$ cat src/rtl/cpu_defs.sv
// Shared core-wide definitions used by fetch, hazard-detection and decode.
package cpu_defs;

    localparam int unsigned WORD_W = 32;

    typedef logic [WORD_W-1:0] word_t;

    localparam word_t RESET_PC  = 32'h0000_0000;
    localparam word_t NOP_INSTR = 32'h0000_0000;
    localparam word_t PC_INC    = 32'd4;

    typedef struct packed {
        word_t instr;
        word_t pcPlus4;
        logic  valid;
    } ifid_t;

    function automatic word_t alignPc(input word_t addr);
        return addr & ~word_t'(3);
    endfunction

endpackage

$ cat src/rtl/fetch_stage_sat_counter.sv
// Saturating up-counter with enable and asynchronous active-low clear.
module sat_counter
    import cpu_defs::*;
#(
    parameter int unsigned WIDTH = WORD_W
) (
    input  logic             clk,
    input  logic             rst_n,
    input  logic             en,
    output logic [WIDTH-1:0] count
);

    always_ff @(posedge clk or negedge rst_n) begin
        if (!rst_n) begin
            count <= '0;
        end else if (en && (count != '1)) begin
            count <= count + 1'b1;
        end
    end

endmodule

$ cat src/rtl/fetch_stage.sv
// Instruction fetch: PC register, IF/ID pipeline register and stall/flush counters.
module fetch_stage
    import cpu_defs::*;
#(
    parameter word_t RESET_PC  = cpu_defs::RESET_PC,
    parameter word_t NOP_INSTR = cpu_defs::NOP_INSTR
) (
    input  logic        clk,
    input  logic        rst_n,
    input  logic        stall,
    input  logic        redirect,
    input  logic [31:0] redirectTarget,
    output logic [31:0] imemAddr,
    input  logic [31:0] imemData,
    output logic [31:0] idInstr,
    output logic [31:0] idPcPlus4,
    output logic        idValid,
    output logic [31:0] stallCount,
    output logic [31:0] flushCount
);

    word_t pc;
    word_t pcPlus4;
    ifid_t ifid;
    logic  flushEn;

    assign pcPlus4 = pc + PC_INC;
    // A redirect arriving while stalled is dropped; ID re-resolves it later.
    assign flushEn = redirect & ~stall;

    always_ff @(posedge clk or negedge rst_n) begin
        if (!rst_n) begin
            pc   <= RESET_PC;
            ifid <= '{instr: NOP_INSTR, pcPlus4: '0, valid: 1'b0};
        end else if (!stall) begin
            if (redirect) begin
                pc   <= alignPc(redirectTarget);
                ifid <= '{instr: NOP_INSTR, pcPlus4: '0, valid: 1'b0};
            end else begin
                pc   <= pcPlus4;
                ifid <= '{instr: imemData, pcPlus4: pcPlus4, valid: 1'b1};
            end
        end
    end

    assign imemAddr  = pc;
    assign idInstr   = ifid.instr;
    assign idPcPlus4 = ifid.pcPlus4;
    assign idValid   = ifid.valid;

    sat_counter #(.WIDTH(WORD_W)) uStallCnt (
        .clk   (clk),
        .rst_n (rst_n),
        .en    (stall),
        .count (stallCount)
    );

    sat_counter #(.WIDTH(WORD_W)) uFlushCnt (
        .clk   (clk),
        .rst_n (rst_n),
        .en    (flushEn),
        .count (flushCount)
    );

endmodule

$ cat config.mk
export PLATFORM = ihp-sg13g2
export DESIGN_NAME = fetch_stage
export DESIGN_NICKNAME = d
export VERILOG_FILES = /design/src/rtl/cpu_defs.sv /design/src/rtl/fetch_stage_sat_counter.sv /design/src/rtl/fetch_stage.sv
export SDC_FILE = /design/constraint.sdc
export NUM_CORES = 1
export LEC_CHECK = 0
export ABC_AREA = 1
export BUFFER_PORTS_ARGS = -buffer_cell sg13g2_buf_4
export CORE_UTILIZATION = 45
export CTS_CLUSTER_DIAMETER = 120
export DETAILED_ROUTE_END_ITERATION = 10
export PLACE_DENSITY = 0.71
export SLEW_MARGIN = 20
export SYNTH_ARGS = -nofsm -noshare
export SYNTH_HDL_FRONTEND = slang
export SYNTH_SLANG_ARGS = --single-unit
$ cat constraint.sdc
create_clock -name clk -period 3 [get_ports clk]
set_clock_uncertainty 0.1 [all_clocks]
set_input_delay 0.75 -clock clk [delete_from_list [all_inputs] [get_ports clk]]
set_output_delay 0.75 -clock clk [all_outputs]
set_load 0.05 [all_outputs]
$ cat ihp-sg13g2_excerpts/config.mk
# Some lines of ihp-sg13g2/config.mk
# A value set with ?= is a default, which the design's own settings replace.
export DONT_USE_CELLS += \
sg13g2_lgcp_1 \
sg13g2_sighold \
sg13g2_slgcp_1 \
sg13g2_dfrbp_2
export IO_PLACER_V ?= Metal2
export IO_PLACER_H ?= Metal3
export MIN_ROUTING_LAYER    ?= Metal2
export MAX_ROUTING_LAYER    ?= Metal5
$ cat ihp-sg13g2_excerpts/tech.lef
# Some lines of ihp-sg13g2/lef/sg13g2_tech.lef
LAYER Metal1
  TYPE ROUTING ;
  DIRECTION HORIZONTAL ;
  PITCH 0.42 ;
  WIDTH 0.16 ;
END Metal1
LAYER Metal2
  TYPE ROUTING ;
  DIRECTION VERTICAL ;
  PITCH 0.48 ;
  WIDTH 0.20 ;
END Metal2
LAYER Metal3
  TYPE ROUTING ;
  DIRECTION HORIZONTAL ;
  PITCH 0.42 ;
  WIDTH 0.20 ;
END Metal3
LAYER Metal4
  TYPE ROUTING ;
  DIRECTION VERTICAL ;
  PITCH 0.48 ;
  WIDTH 0.20 ;
END Metal4
LAYER Metal5
  TYPE ROUTING ;
  DIRECTION HORIZONTAL ;
  PITCH 0.42 ;
  WIDTH 0.20 ;
END Metal5
# Some lines of ihp-sg13g2/lef/sg13g2_stdcell.lef
SITE CoreSite
  CLASS CORE ;
  SIZE 0.48 BY 3.78 ;
END CoreSite
$ cat ihp-sg13g2_excerpts/setRC.tcl
# Some lines of ihp-sg13g2/setRC.tcl
# Resistance in kohm and capacitance in pF, per um of wire. Final timing uses extracted values instead.
set_layer_rc -layer Metal2 -resistance 2.53519E-03 -capacitance 1.69121E-04
set_layer_rc -layer Metal3 -resistance 1.54329E-03 -capacitance 1.82832E-04
set_layer_rc -layer Metal4 -resistance 6.31424E-04 -capacitance 1.66454E-04
set_layer_rc -layer Metal5 -resistance 6.84051E-04 -capacitance 8.57431E-05
set_wire_rc -signal -resistance 2.07259E-03 -capacitance 1.73072E-04
set_wire_rc -clock -resistance 2.48603E-03 -capacitance 1.44812E-04
$ cat ihp-sg13g2_excerpts/cells.lib
/* Parts of the Liberty data used for synthesis and timing (excerpt, values as in the source).
   Cells: for some kinds of gate, the type with the most total area after synthesis (run 1). Some
   cells of the worst setup path after synthesis (run 1) are included. Delay tables are given for
   some arcs of that path, cut to the rows and columns near its slews and loads. Of an arc's
   conditions, only those that set its delay on the path are kept. Other cells, attributes and
   tables are omitted. */
/* ihp-sg13g2/lib/sg13g2_stdcell_typ_1p20V_25C.lib */
library (sg13g2_stdcell_typ_1p20V_25C) {
  delay_model : table_lookup;
  capacitive_load_unit (1,pf);
  leakage_power_unit : "1pW";
  time_unit : "1ns";
  voltage_unit : "1V";
  nom_temperature : 25;
  nom_voltage : 1.2;
  operating_conditions (sg13g2_stdcell_typ_1p20V_25C) {
    process : 1;
    temperature : 25;
    voltage : 1.2;
  }
  lu_table_template (TIMING_DELAY_7x7ds1) {
    variable_1 : input_net_transition;
    variable_2 : total_output_net_capacitance;
  }
  cell (sg13g2_buf_2) {
    area : 9.072;
    pin (X) {
      direction : "output";
      function : "A";
      timing () {
        related_pin : "A";
        timing_sense : positive_unate;
        timing_type : combinational;
        cell_rise (TIMING_DELAY_7x7ds1) {
          index_1 ("0.0186, 0.0966");
          index_2 ("0.001, 0.0468");
          values ( \
            "0.0560683, 0.126202", \
            "0.0935084, 0.164723" \
          );
        }
      }
    }
    pin (A) {
      direction : "input";
      capacitance : 0.00261926;
    }
  }
  cell (sg13g2_dfrbpq_1) {
    area : 48.9888;
    cell_leakage_power : 510.516;
    pin (Q) {
      direction : "output";
      function : "IQ";
    }
    pin (CLK) {
      direction : "input";
      capacitance : 0.00276968;
    }
    pin (D) {
      direction : "input";
      capacitance : 0.00141962;
    }
    pin (RESET_B) {
      direction : "input";
      capacitance : 0.00508666;
    }
    ff (IQ,IQN) {
      clear : "RESET_B'";
      clocked_on : "CLK";
      next_state : "D";
    }
  }
  cell (sg13g2_inv_1) {
    area : 5.4432;
    pin (Y) {
      direction : "output";
      function : "!(A)";
      timing () {
        related_pin : "A";
        timing_sense : negative_unate;
        timing_type : combinational;
        cell_fall (TIMING_DELAY_7x7ds1) {
          index_1 ("0.0186, 0.0966, 0.174");
          index_2 ("0.001, 0.0234");
          values ( \
            "0.0198838, 0.0721482", \
            "0.0396842, 0.11785", \
            "0.0504068, 0.151895" \
          );
        }
      }
    }
    pin (A) {
      direction : "input";
      capacitance : 0.00286745;
    }
  }
  cell (sg13g2_nand2_1) {
    area : 7.2576;
    cell_leakage_power : 81.2456;
    pin (Y) {
      direction : "output";
      function : "!(A*B)";
    }
    pin (A) {
      direction : "input";
      capacitance : 0.00288593;
    }
    pin (B) {
      direction : "input";
      capacitance : 0.00297812;
    }
  }
  cell (sg13g2_nand3_1) {
    area : 9.072;
    pin (Y) {
      direction : "output";
      function : "!(A*B*C)";
      timing () {
        related_pin : "A";
        timing_sense : negative_unate;
        timing_type : combinational;
        cell_fall (TIMING_DELAY_7x7ds1) {
          index_1 ("0.0966, 0.174, 0.3294");
          index_2 ("0.001, 0.0234");
          values ( \
            "0.0694206, 0.217081", \
            "0.0856332, 0.252329", \
            "0.108146, 0.311207" \
          );
        }
      }
    }
    pin (A) {
      direction : "input";
      capacitance : 0.00287977;
    }
    pin (B) {
      direction : "input";
      capacitance : 0.00300949;
    }
    pin (C) {
      direction : "input";
      capacitance : 0.00297917;
    }
  }
  cell (sg13g2_nor3_1) {
    area : 9.072;
    pin (Y) {
      direction : "output";
      function : "!(A+B+C)";
      timing () {
        related_pin : "B";
        timing_sense : negative_unate;
        timing_type : combinational;
        cell_rise (TIMING_DELAY_7x7ds1) {
          index_1 ("0.0186, 0.0966, 0.174");
          index_2 ("0.001, 0.0234");
          values ( \
            "0.0713288, 0.270165", \
            "0.0964829, 0.298894", \
            "0.112423, 0.325133" \
          );
        }
      }
    }
    pin (A) {
      direction : "input";
      capacitance : 0.00301098;
    }
    pin (B) {
      direction : "input";
      capacitance : 0.00302226;
    }
    pin (C) {
      direction : "input";
      capacitance : 0.00289876;
    }
  }
  cell (sg13g2_nor3_2) {
    area : 16.3296;
    pin (Y) {
      direction : "output";
      function : "!(A+B+C)";
      timing () {
        related_pin : "C";
        timing_sense : negative_unate;
        timing_type : combinational;
        cell_rise (TIMING_DELAY_7x7ds1) {
          index_1 ("0.0966, 0.174, 0.3294");
          index_2 ("0.001, 0.0468");
          values ( \
            "0.0695274, 0.282839", \
            "0.0837911, 0.313448", \
            "0.103388, 0.372808" \
          );
        }
      }
    }
    pin (A) {
      direction : "input";
      capacitance : 0.00575969;
    }
    pin (B) {
      direction : "input";
      capacitance : 0.0057518;
    }
    pin (C) {
      direction : "input";
      capacitance : 0.00557185;
    }
  }
  cell (sg13g2_o21ai_1) {
    area : 9.072;
    cell_leakage_power : 126.64;
    pin (Y) {
      direction : "output";
      function : "!((A1+A2)*B1)";
    }
    pin (A1) {
      direction : "input";
      capacitance : 0.00337155;
    }
    pin (A2) {
      direction : "input";
      capacitance : 0.0033406;
    }
    pin (B1) {
      direction : "input";
      capacitance : 0.00320963;
    }
  }
  cell (sg13g2_xnor2_1) {
    area : 14.5152;
    pin (Y) {
      direction : "output";
      function : "!(A^B)";
      timing () {
        related_pin : "B";
        timing_sense : positive_unate;
        timing_type : combinational;
        when : "A";
        cell_fall (TIMING_DELAY_7x7ds1) {
          index_1 ("0.0186, 0.0966, 0.174");
          index_2 ("0.001, 0.0234");
          values ( \
            "0.0719399, 0.16319", \
            "0.103958, 0.197621", \
            "0.124748, 0.219568" \
          );
        }
      }
    }
    pin (A) {
      direction : "input";
      capacitance : 0.00562179;
    }
    pin (B) {
      direction : "input";
      capacitance : 0.00508831;
    }
  }
}
# Use of the excerpt's cells after synthesis (run 1)
# cell n total_area_um2
set synth_cells_by_type {}
lappend synth_cells_by_type {dfrbpq_1 158 7740.2}
lappend synth_cells_by_type {nand2_1 173 1255.6}
lappend synth_cells_by_type {o21ai_1 87 789.3}
lappend synth_cells_by_type {nand3_1 76 689.5}
lappend synth_cells_by_type {inv_1 125 680.4}
lappend synth_cells_by_type {xnor2_1 42 609.6}
lappend synth_cells_by_type {nor3_1 16 145.2}
lappend synth_cells_by_type {nor3_2 7 114.3}
lappend synth_cells_by_type {buf_2 1 9.1}
lappend synth_cells_by_type {{types not in the excerpt (20)} 177 1685.4}
lappend synth_cells_by_type {total 862 13718.5}

# Slew, load and delay along the worst setup path after synthesis (run 1)
# OpenSTA, ideal clock, no wires.
dict set report synth_launch {
  path_type {input to register}
  input_arrival_ns 0.7500
}
# cell pins edges input_slew_ns output_load_pF cell_delay_ns
set synth_path_arcs {}
lappend synth_path_arcs {buf_2 {A to X} {rise to rise} 0.0000 0.0135 0.0662}
lappend synth_path_arcs {inv_1 {A to Y} {rise to fall} 0.0386 0.0053 0.0362}
lappend synth_path_arcs {nor3_1 {B to Y} {fall to rise} 0.0264 0.0091 0.1460}
lappend synth_path_arcs {nand3_1 {A to Y} {rise to fall} 0.1615 0.0059 0.1189}
lappend synth_path_arcs {nor2_1 {B to Y} {fall to rise} 0.1040 0.0122 0.1331}
lappend synth_path_arcs {nand4_1 {A to Y} {rise to fall} 0.1281 0.0089 0.1588}
lappend synth_path_arcs {nor3_1 {C to Y} {fall to rise} 0.1628 0.0088 0.1693}
lappend synth_path_arcs {nand3_1 {A to Y} {rise to fall} 0.1644 0.0111 0.1575}
lappend synth_path_arcs {nor3_2 {C to Y} {fall to rise} 0.1444 0.0116 0.1303}
lappend synth_path_arcs {nand4_1 {A to Y} {rise to fall} 0.1248 0.0082 0.1513}
lappend synth_path_arcs {nor3_1 {C to Y} {fall to rise} 0.1459 0.0088 0.1645}
lappend synth_path_arcs {nand4_1 {A to Y} {rise to fall} 0.1619 0.0051 0.1349}
lappend synth_path_arcs {xnor2_1 {B to Y} {fall to fall} 0.1250 0.0014 0.1134}
dict set report synth_capture {
  arrival_ns 2.4303
  t_required_ns 2.7699
  path_slack_ns 0.3396
}

==> run summary, run 1 <==
syn avg cell area: 15.91 um2
Wirelength per Cell: 25.89 um
CTS tree: built
Largest delay share family, worst path: simple AND/OR/NAND/NOR gates
DIE AREA: 0.04393 mm2
Die Y: 209.6 um
status: complete, but fails checks
Sink Count: 158
top_reg_cell synth: dfrbpq_1
CP max stage cell: nand4_1
grt ovf: 0
CP max FO: 4
H-tree depth: 5
min cycle time layout: 2.672 ns
synthesized area: 0.01372 mm2
Crit path largest cell delay: 0.22 ns
Post-route DRC: 0
via count: 6496
Crit. End Element: flip-flop
kind of critical path: in2reg
Worst Max-Slew Pin Slew: 0.3701 ns
Final GP Congestion: 0.5620
Initial DRT Pass Iterations: 4
post-synthesis sequential area ratio: 0.5642
Slew Viols, Final: 0
initial cell density of the core: 0.4629
Area Overhead vs Synth: 36.75%
post-synthesis instance total: 862
initial antenna violation count: 0
Req. time, crit path: 3.15 ns
PortBufs: 224
Hold Crit Class: reg2reg
Core ar.: 0.02964 mm2
Post-DRT Antenna Nets: 0
Fmax: 0.3742 GHz
crit start category: input port
Final setup violation count: 0
largest net degree at the start of global routing: 17
WP buf/inv: 2
max cap viols: 0
YS warnings: 1
Clock transition at path regs: 0.02 ns
Hold WS: 0.1902 ns
Post-Route WL: 30420 um
cell area power density: 370.7 mW/mm2
Crit path depth: 13
max-fanout violation count: 1
Leak: 832.3 nW
violated checks: max-fanout violations
post-layout net count: 1243
Worst slew margin: 0.8524
CP Cell Sequence: buf_4, inv_1, nor3_1, nand3_1, nor2_1, nand4_1, nor3_1, nand3_1, nor3_2, nand4_1, nor3_1, nand4_1, xnor2_1
Synth cell types: 29
starting DRC count in detailed routing: 216
Finished Layout Cells: 1175
DP HPWL: 24420 um
unrepaired setup endpoints after global routing: false
chip width: 209.6 um
crit share post-route: 0.8907
Tap Count: 0
critical path arrival: 2.82 ns
Num CTS Buffers: 49
Hold Path Depth: 2
#FFs+latches synth: 158
Hold Vio Cnt, Final: 0
CTS Root Cell: buf_8
share of layout cells above drive strength 1: 0.2638
reg2reg setup slack: 0.38 ns
vias in the first global route: 6689
Hold Buf Count CTS: 0
# IOs: 229
worst r2r path cells: 17
first-pass GRT wire length: 47090 um
highest ir drop seen on vdd: 4.705 mV
Total GRT Usage: 0.09197
# diodes: 0
row count: 45
Vias per Instance: 5.529
clock latency on the worst-skew pair: 0.37 ns
Cell Count Post-Placement: 1121
Max Buffers Root-to-Sink: 3
layer usage:
| metal | up-vias | routed length, um | global-route usage |
|---|---|---|---|
| Metal1 | 3515 | - | - |
| Metal3 | 56 | 13680 | 0.1479 |
| Metal2 | 2925 | 16460 | 0.2286 |
| Metal5 | - | 0 | 0 |
| Metal4 | 0 | 285 | 0 |
cells in the final DEF (no fill, tap or decap), types with 7 or more instances in the layout:
master | netlist | final
a21oi_1 | 23 | 23
nand4_1 | 20 | 20
dfrbpq_1 | 158 | 158
nor3_1 | 16 | 16
buf_1 | 28 | 66
nor2_1 | 32 | 31
xnor2_1 | 42 | 42
nor2_2 | 10 | 11
buf_4 | 6 | 227
nand2b_1 | 15 | 15
inv_1 | 125 | 127
nor3_2 | 7 | 7
nand2_1 | 173 | 173
buf_16 | 0 | 16
nand3b_1 | 9 | 9
o21ai_1 | 87 | 87
nand3_1 | 76 | 76
buf_8 | 0 | 34
tightest hold or removal path: stages (launching register included):
cell and delay, ns:
dfrbpq_1 0.17, inv_1 0.04, o21ai_1 0.05
power breakdown:
| group | switching (mW) | internal, mW |
|---|---|---|
| combinational | 0.811 | 0.473 |
| sequential | 0.182 | 3.21 |
| clock | 0.699 | 1.58 |
| total | 1.69 | 5.26 |
kinds of logic after synthesis:
family	count (synthesis)	synth area share
buffers and inverters	165	0.07486
xor gates and xnor gates	47	0.04973
AOI/OAI and AO/OA	117	0.07841
DFF	158	0.5642
and+or+nand+nor	374	0.2322
other	1	0.0005290
worst paths after layout:
kind | start | end
max in group asynchronous | rst_n | idPcPlus4[16]$_DFFE_PN0N_
worst min register to register | idInstr[22]$_DFFE_PN0N_ | idInstr[22]$_DFFE_PN0N_
worst max-delay path | stall | uStallCnt.count[26]$_DFFE_PN0P_
worst max register to register | imemAddr[3]$_DFFE_PN0N_ | imemAddr[28]$_DFFE_PN0N_
worst min-delay path | idInstr[22]$_DFFE_PN0N_ | idInstr[22]$_DFFE_PN0N_
min in group asynchronous | rst_n | uStallCnt.count[23]$_DFFE_PN0P_
through the flow:
stage	setup TNS, ns	power [mW]	worst slack, ns	instance area (um2)	util
2_1_floorplan	0	4.146	0.3396	13730	-
3_5_place_dp	-0.005118	4.708	-0.005118	17220	0.5810
3_3_place_gp	0	4.686	0.1157	17220	0.5810
6_report	0	6.955	0.3278	18760	0.6330
5_1_grt	0	7.191	0.02087	18760	0.6330
4_1_cts	0	6.996	0.3203	18730	0.6321
cells in the mapped netlist (2+ instances only):
cell	n	area [um2]
inv_1	125	680.4
nor4_1	3	32.66
xor2_1	5	72.58
dfrbpq_1	158	7740
nor2_2	10	108.9
xnor2_1	42	609.6
nand2_1	173	1256
buf_4	6	87.09
nor2_1	32	232.2
nand3_1	76	689.5
nor2b_1	3	27.22
a21oi_1	23	208.7
nand3b_1	9	114.3
nand2_2	6	65.32
nor3_2	7	114.3
a22oi_1	6	65.09
buf_1	28	203.2
nand4_1	20	217.7
o21ai_1	87	789.3
nand2b_2	2	29.03
inv_2	4	29.03
nand2b_1	15	136.1
nor3_1	16	145.2
cell type report:
class / count / area, um2
inverters: 130 / 727.6
fillers: 1490 / 10880
tie cells: 2 / 14.52
clock buffers: 49 / 1504
clock inverters: 2 / 10.89
repair buffers: 296 / 3816
flip-flops and latches: 158 / 7740
multi-input cells: 538 / 4948
state kept, by name, indices dropped and copies added (netlist names):
name and count:
uStallCnt.count 32, uFlushCnt.count 32, idInstr 32, imemAddr 30
idValid 1, idPcPlus4 31
what timing repair did:
action	in CTS	in global routing
endpoints found under the hold margin	0	0
gates resized for setup	0	1
setup endpoints to repair	0	10
setup buffers	0	3
Note: power is estimated with default switching activity, not from simulation.
==> run 2, diff against run 1 <==
Settings changed: REMOVE_ABC_BUFFERS set to 1.
==> run summary, run 2 (synthesis gave the netlist of run 1 again) <==
status: complete, but fails checks
violated checks: max-fanout violations
H-tree depth: 5 (unchanged)
vias in the first global route: 6807 (+1.8%)
Place WS: 0.05672 ns (+0.06184 ns)
Final GP Congestion: 0.5804 (+3.3%)
Wirelength per Cell: 26.39 um (+1.9%)
DR top layer: Metal5
Post-DRT Antenna Nets: 0 (unchanged)
share of layout cells above drive strength 1: 0.2664 (+0.002609)
cell area power density: 372.0 mW/mm2 (+0.35%)
Hold Crit Class: reg2reg
# IOs: 229 (unchanged)
Worst slew margin: 0.8582 (+0.005802)
Core ar.: 0.02964 mm2 (unchanged)
crit share post-route: 0.8953 (+0.004581)
first-pass GRT wire length: 47630 um (+1.1%)
crit start category: flip-flop
Crit. End Element: flip-flop
critical path arrival: 2.83 ns (about the same)
Total GRT Usage: 0.09416 (+0.002191)
CP max FO: 8 (+4)
# diodes: 0 (unchanged)
max-fanout violation count: 1 (unchanged)
unrepaired setup endpoints after global routing: false
Slew Viols, Final: 0 (unchanged)
chip width: 209.6 um (unchanged)
commonest non-fill, non-tap cells in the layout: buf_4 (226), nand2_1 (173), dfrbpq_1 (158), inv_1 (127), o21ai_1 (87)
Leak: 839.3 nW (+0.84%)
Final Util: 0.6316 (-0.001408)
reg2reg setup slack: 0.31 ns (-0.07 ns)
worst r2r path cells: 21 (+4)
routed wl Metal4: 515 um (+81%)
Tap Count: 0 (unchanged)
post-layout net count: 1239 (-0.32%)
DP HPWL: 24440 um (about the same)
Initial DRT Pass Iterations: 4 (unchanged)
min cycle time layout: 2.686 ns (+0.01374 ns)
Post-route DRC: 0 (unchanged)
initial cell density of the core: 0.4629 (unchanged)
Vias per Instance: 5.618 (+1.6%)
Area Overhead vs Synth: 36.45%
Finished Layout Cells: 1171 (-0.34%)
Max Buffers Root-to-Sink: 3 (unchanged)
highest ir drop seen on vdd: 6.462 mV (+37%)
Req. time, crit path: 3.15 ns (about the same)
Post-CTS Setup Inserts: 0 (unchanged)
max cap viols: 0 (unchanged)
initial antenna violation count: 0 (unchanged)
reg2reg end: uFlushCnt.count[5]$_DFFE_PN0P_
starting DRC count in detailed routing: 291 (+35%)
cell area after layout: 0.01872 mm2 (-0.22%)
crit path capture: uFlushCnt.count[5]$_DFFE_PN0P_
grt ovf: 0 (unchanged)
Final setup violation count: 0 (unchanged)
DIE AREA: 0.04393 mm2 (unchanged)
Worst Max-Slew Pin Slew: 0.3556 ns (-0.01455 ns)
Cell Count Post-Placement: 1120 (-0.089%)
Num CTS Buffers: 49 (unchanged)
kind of critical path: reg2reg
Tot Pwr: 6.963 mW (+0.12%)
WL Metal3: 14150 um (+3.4%)
post-route setup TNS: 0 ns (unchanged)
wl on Metal2: 16240 um (-1.3%)
CTS tree: built
Clock transition at path regs: 0.02 ns (about the same)
Worst Setup SP: uFlushCnt.count[0]$_DFFE_PN0P_
Hold Vio Cnt, Final: 0 (unchanged)
via count: 6579 (+1.3%)
largest net degree at the start of global routing: 17 (unchanged)
Post-Route WL: 30900 um (+1.6%)
Fill cells: 1484 (-0.40%)
Die Y: 209.6 um (unchanged)
row count: 45 (unchanged)
PortBufs: 224 (unchanged)
clock latency on the worst-skew pair: 0.37 ns (about the same)
Fmax: 0.3723 GHz (-0.51%)
Sink Count: 158 (unchanged)
most common cell after layout, fill and taps aside: buf_4
final worst setup slack: 0.3141 ns (-0.01374 ns)
worst flop-to-flop path startpoint: uFlushCnt.count[0]$_DFFE_PN0P_
Placed Area: 0.01720 mm2 (-0.13%)
Hold WS: 0.1898 ns (-0.0003720 ns)
CTS Root Cell: buf_8
[run 2: cell types whose count changed in the layout (fill, tap and decap cells not counted)]
cell	before	now
buf_1	66	60
buf_2	2	6
buf_4	227	226
buf_8	34	33
nor2_1	31	32
nor2_2	11	10
nor3_1	16	15
nor3_2	7	8
[run 2: report_power, final]
group | switching [mW] | total (mW) | internal [mW]
Sequential | 0.184 | 3.39 | 3.21
Combinational | 0.815 | 1.29 | 0.473
Clock | 0.702 | 2.28 | 1.58
[run 2: layer usage]
layer | GRT usage | up-vias
Metal4 | 0.0009006 | 2
Metal5 | 0 | -
Metal3 | 0.1544 | 91
Metal2 | 0.2292 | 2973
Metal1 | - | 3513
[run 2: worst min-delay path by stage]
stage                           endpoint                      start  cells after the start
2_1_floorplan  idPcPlus4[26]$_DFFE_PN0N_  idPcPlus4[26]$_DFFE_PN0N_                      2
3_5_place_dp      idInstr[2]$_DFFE_PN0N_     idInstr[2]$_DFFE_PN0N_                      2
4_1_cts           idInstr[2]$_DFFE_PN0N_     idInstr[2]$_DFFE_PN0N_                      2
6_report       idPcPlus4[13]$_DFFE_PN0N_  idPcPlus4[13]$_DFFE_PN0N_                      2
3_3_place_gp   idPcPlus4[23]$_DFFE_PN0N_  idPcPlus4[23]$_DFFE_PN0N_                      2
5_1_grt          idInstr[13]$_DFFE_PN0N_    idInstr[13]$_DFFE_PN0N_                      2
[run 2: area by class of cell]
class | count | area (um2) | area share
clock buffer | 49 | 1504 | 0.08035
tie | 2 | 14.52 | 0.0007754
inverter | 130 | 727.6 | 0.03887
timing repair buffer | 292 | 3770 | 0.2014
clock inverter | 2 | 10.89 | 0.0005816
sequential | 158 | 7740 | 0.4135
multi-input combinational | 538 | 4951 | 0.2645
[run 2: critical path, stage by stage, from the launching register on]
cell and delay, ns:
dfrbpq_1 0.23, nand2_2 0.08, nor2_2 0.09, nand2_2 0.07, nor2_2 0.08, nand2_1 0.09, nor2_2 0.10, nand2_2 0.09
nor2_2 0.12, nand4_1 0.25, nor3_2 0.15, nand3_1 0.14, nor2_2 0.11, nand3_1 0.08, nor2_1 0.12, nand2_1 0.07
nor3_1 0.09, nor2_1 0.15, buf_4 0.14, buf_2 0.12, nor2_1 0.07, a21oi_1 0.04
[run 2: repair_timing]
| action | CTS | global route |
|---|---|---|
| setup endpoints to repair | 0 | 22 |
| hold buffers | 0 | 0 |
| gates resized for setup | 0 | 1 |
==> run 3, diff against run 2 <==
Settings changed: CORE_ASPECT_RATIO set to 1.75.
==> run summary, run 3 (synthesis gave the netlist of run 1 again) <==
Die Y: 266.0 um (+27%)
GRT busiest layer: Metal2
Core ar.: 0.02983 mm2 (+0.64%)
Initial DRT Pass Iterations: 4 (unchanged)
commonest non-fill, non-tap cells in the layout: buf_4 (225), nand2_1 (173), dfrbpq_1 (158), inv_1 (127), o21ai_1 (87)
cell area power density: 371.2 mW/mm2 (-0.22%)
Metal2 usage: 0.2377 (+0.008537)
critical path arrival: 2.83 ns (about the same)
Slew Viols, Final: 0 (unchanged)
CTS Root Cell: buf_8
Hold Buf Count CTS: 0 (unchanged)
DIE AREA: 0.04441 mm2 (+1.1%)
CP Cell Sequence: nand2_2, nor2_2, nand2_2, nor2_2, nand2_1, nor2_2, nand2_2, nor3_2, nand3_1, nor3_2, nand4_1, nor3_2, nand3_1, nor3_2, nand2_1, nand2b_1, nand3_1, nand2_1
CP max FO: 5 (-3)
Post-CTS Setup Inserts: 0 (unchanged)
Tot Pwr: 6.961 mW (about the same)
Final Util: 0.6288 (-0.002818)
most common cell after layout, fill and taps aside: buf_4
Worst Max-Slew Pin Slew: 0.4441 ns (+0.08852 ns)
# diodes: 0 (unchanged)
max-fanout violation count: 1 (unchanged)
Post-route DRC: 0 (unchanged)
Max Buffers Root-to-Sink: 3 (unchanged)
Fmax: 0.3724 GHz (about the same)
crit share post-route: 0.8951 (about the same)
crit start category: flip-flop
initial cell density of the core: 0.4599 (-0.002956)
Place WS: 0.1156 ns (+0.05892 ns)
violated checks: max-fanout violations
post-route setup TNS: 0 ns (unchanged)
Metal4 Use GR: 0.0007314 (-0.0001693)
final worst setup slack: 0.3146 ns (+0.0004950 ns)
grt ovf: 0 (unchanged)
Metal3 track demand over resource: 0.1413 (-0.01313)
reg2reg setup slack: 0.31 ns (about the same)
unrepaired setup endpoints after global routing: false
# IOs: 229 (unchanged)
Final setup violation count: 0 (unchanged)
starting DRC count in detailed routing: 290 (-0.34%)
Num CTS Buffers: 49 (unchanged)
first-pass GRT wire length: 46660 um (-2.0%)
max cap viols: 0 (unchanged)
initial antenna violation count: 0 (unchanged)
kind of critical path: reg2reg
Clock transition at path regs: 0.03 ns (about the same)
via count: 6605 (+0.40%)
highest ir drop seen on vdd: 12.68 mV (+96%)
Post-DRT Antenna Nets: 0 (unchanged)
clock latency on the worst-skew pair: 0.36 ns (about the same)
min cycle time layout: 2.685 ns (-0.0004950 ns)
largest net degree at the start of global routing: 17 (unchanged)
status: complete, but fails checks
vias in the first global route: 6784 (-0.34%)
Area Overhead vs Synth: 36.72%
post-layout net count: 1245 (+0.48%)
share of layout cells above drive strength 1: 0.2642 (-0.002208)
Hold Vio Cnt, Final: 0 (unchanged)
Crit. End Element: flip-flop
Leak: 837.8 nW (-0.19%)
post-CTS sizing: 0 (unchanged)
Fill cells: 1527 (+2.9%)
Vias per Instance: 5.612 (-0.12%)
Tap Count: 0 (unchanged)
Post-Route WL: 30090 um (-2.7%)
Final GP Congestion: 0.5430 (-6.4%)
Worst slew margin: 0.8229 (-0.03530)
Hold Crit Class: reg2reg
CTS tree: built
Total GRT Usage: 0.09191 (-0.002255)
H-tree depth: 5 (unchanged)
crit-path most repeated cell: nor3_2
DP HPWL: 23760 um (-2.8%)
PortBufs: 224 (unchanged)
CP max stage cell: dfrbpq_1
row count: 60 (+33%)
Req. time, crit path: 3.14 ns (about the same)
Sink Count: 158 (unchanged)
chip width: 167.0 um (-20%)
Wirelength per Cell: 25.56 um (-3.1%)
Crit path largest cell delay: 0.23 ns (-0.02 ns)
run 3: cell types whose count changed in the layout (fill, tap and decap cells not counted):
cell / previous run / this run
buf_4: 226 / 225
buf_1: 60 / 67
run 3: final timing paths:
check	endpoint	cells after the start	start
worst min-delay path	idPcPlus4[14]$_DFFE_PN0N_	2	idPcPlus4[14]$_DFFE_PN0N_
worst min register to register	idPcPlus4[14]$_DFFE_PN0N_	2	idPcPlus4[14]$_DFFE_PN0N_
min in group asynchronous	imemAddr[23]$_DFFE_PN0N_	1	rst_n
worst max-delay path	uFlushCnt.count[29]$_DFFE_PN0P_	18	uFlushCnt.count[0]$_DFFE_PN0P_
max in group asynchronous	idInstr[30]$_DFFE_PN0N_	4	rst_n
worst max register to register	uFlushCnt.count[29]$_DFFE_PN0P_	18	uFlushCnt.count[0]$_DFFE_PN0P_
run 3: routing by layer:
| metal | wire length, um | vias up |
|---|---|---|
| Metal3 | 13550 | 76 |
| Metal1 | - | 3517 |
| Metal2 | 16140 | 3012 |
| Metal4 | 399 | 0 |
| Metal5 | 0 | - |
run 3: final cells by class:
class,instances,area (um2),share of cell area
multi-input combinational,538,4951,0.2640
clock inverter,2,10.89,0.0005804
sequential,158,7740,0.4127
timing repair buffer,298,3807,0.2030
tie,2,14.52,0.0007739
clock buffer,49,1504,0.08020
inverter,130,727.6,0.03879
run 3: power breakdown:
group	total (mW)	switching (mW)	internal, mW
sequential	3.39	0.182	3.21
combinational	1.29	0.814	0.474
clock	2.28	0.704	1.58
run 3: worst max-delay path, delay by kind of cell (launching register included):
kind	cells	cell delay (ns)
and+or+nand+nor	18	2.24
DFF	1	0.23
run 3: per-stage QoR:
stage          instance area, um2  cells  hold slack, ns
6_report                    18760   1177          0.1906
3_3_place_gp                17230   1126          0.1810
3_5_place_dp                17230   1126          0.1841
4_1_cts                     18750   1177          0.1932
5_1_grt                     18760   1177          0.2060
2_1_floorplan               13430    828          0.3150
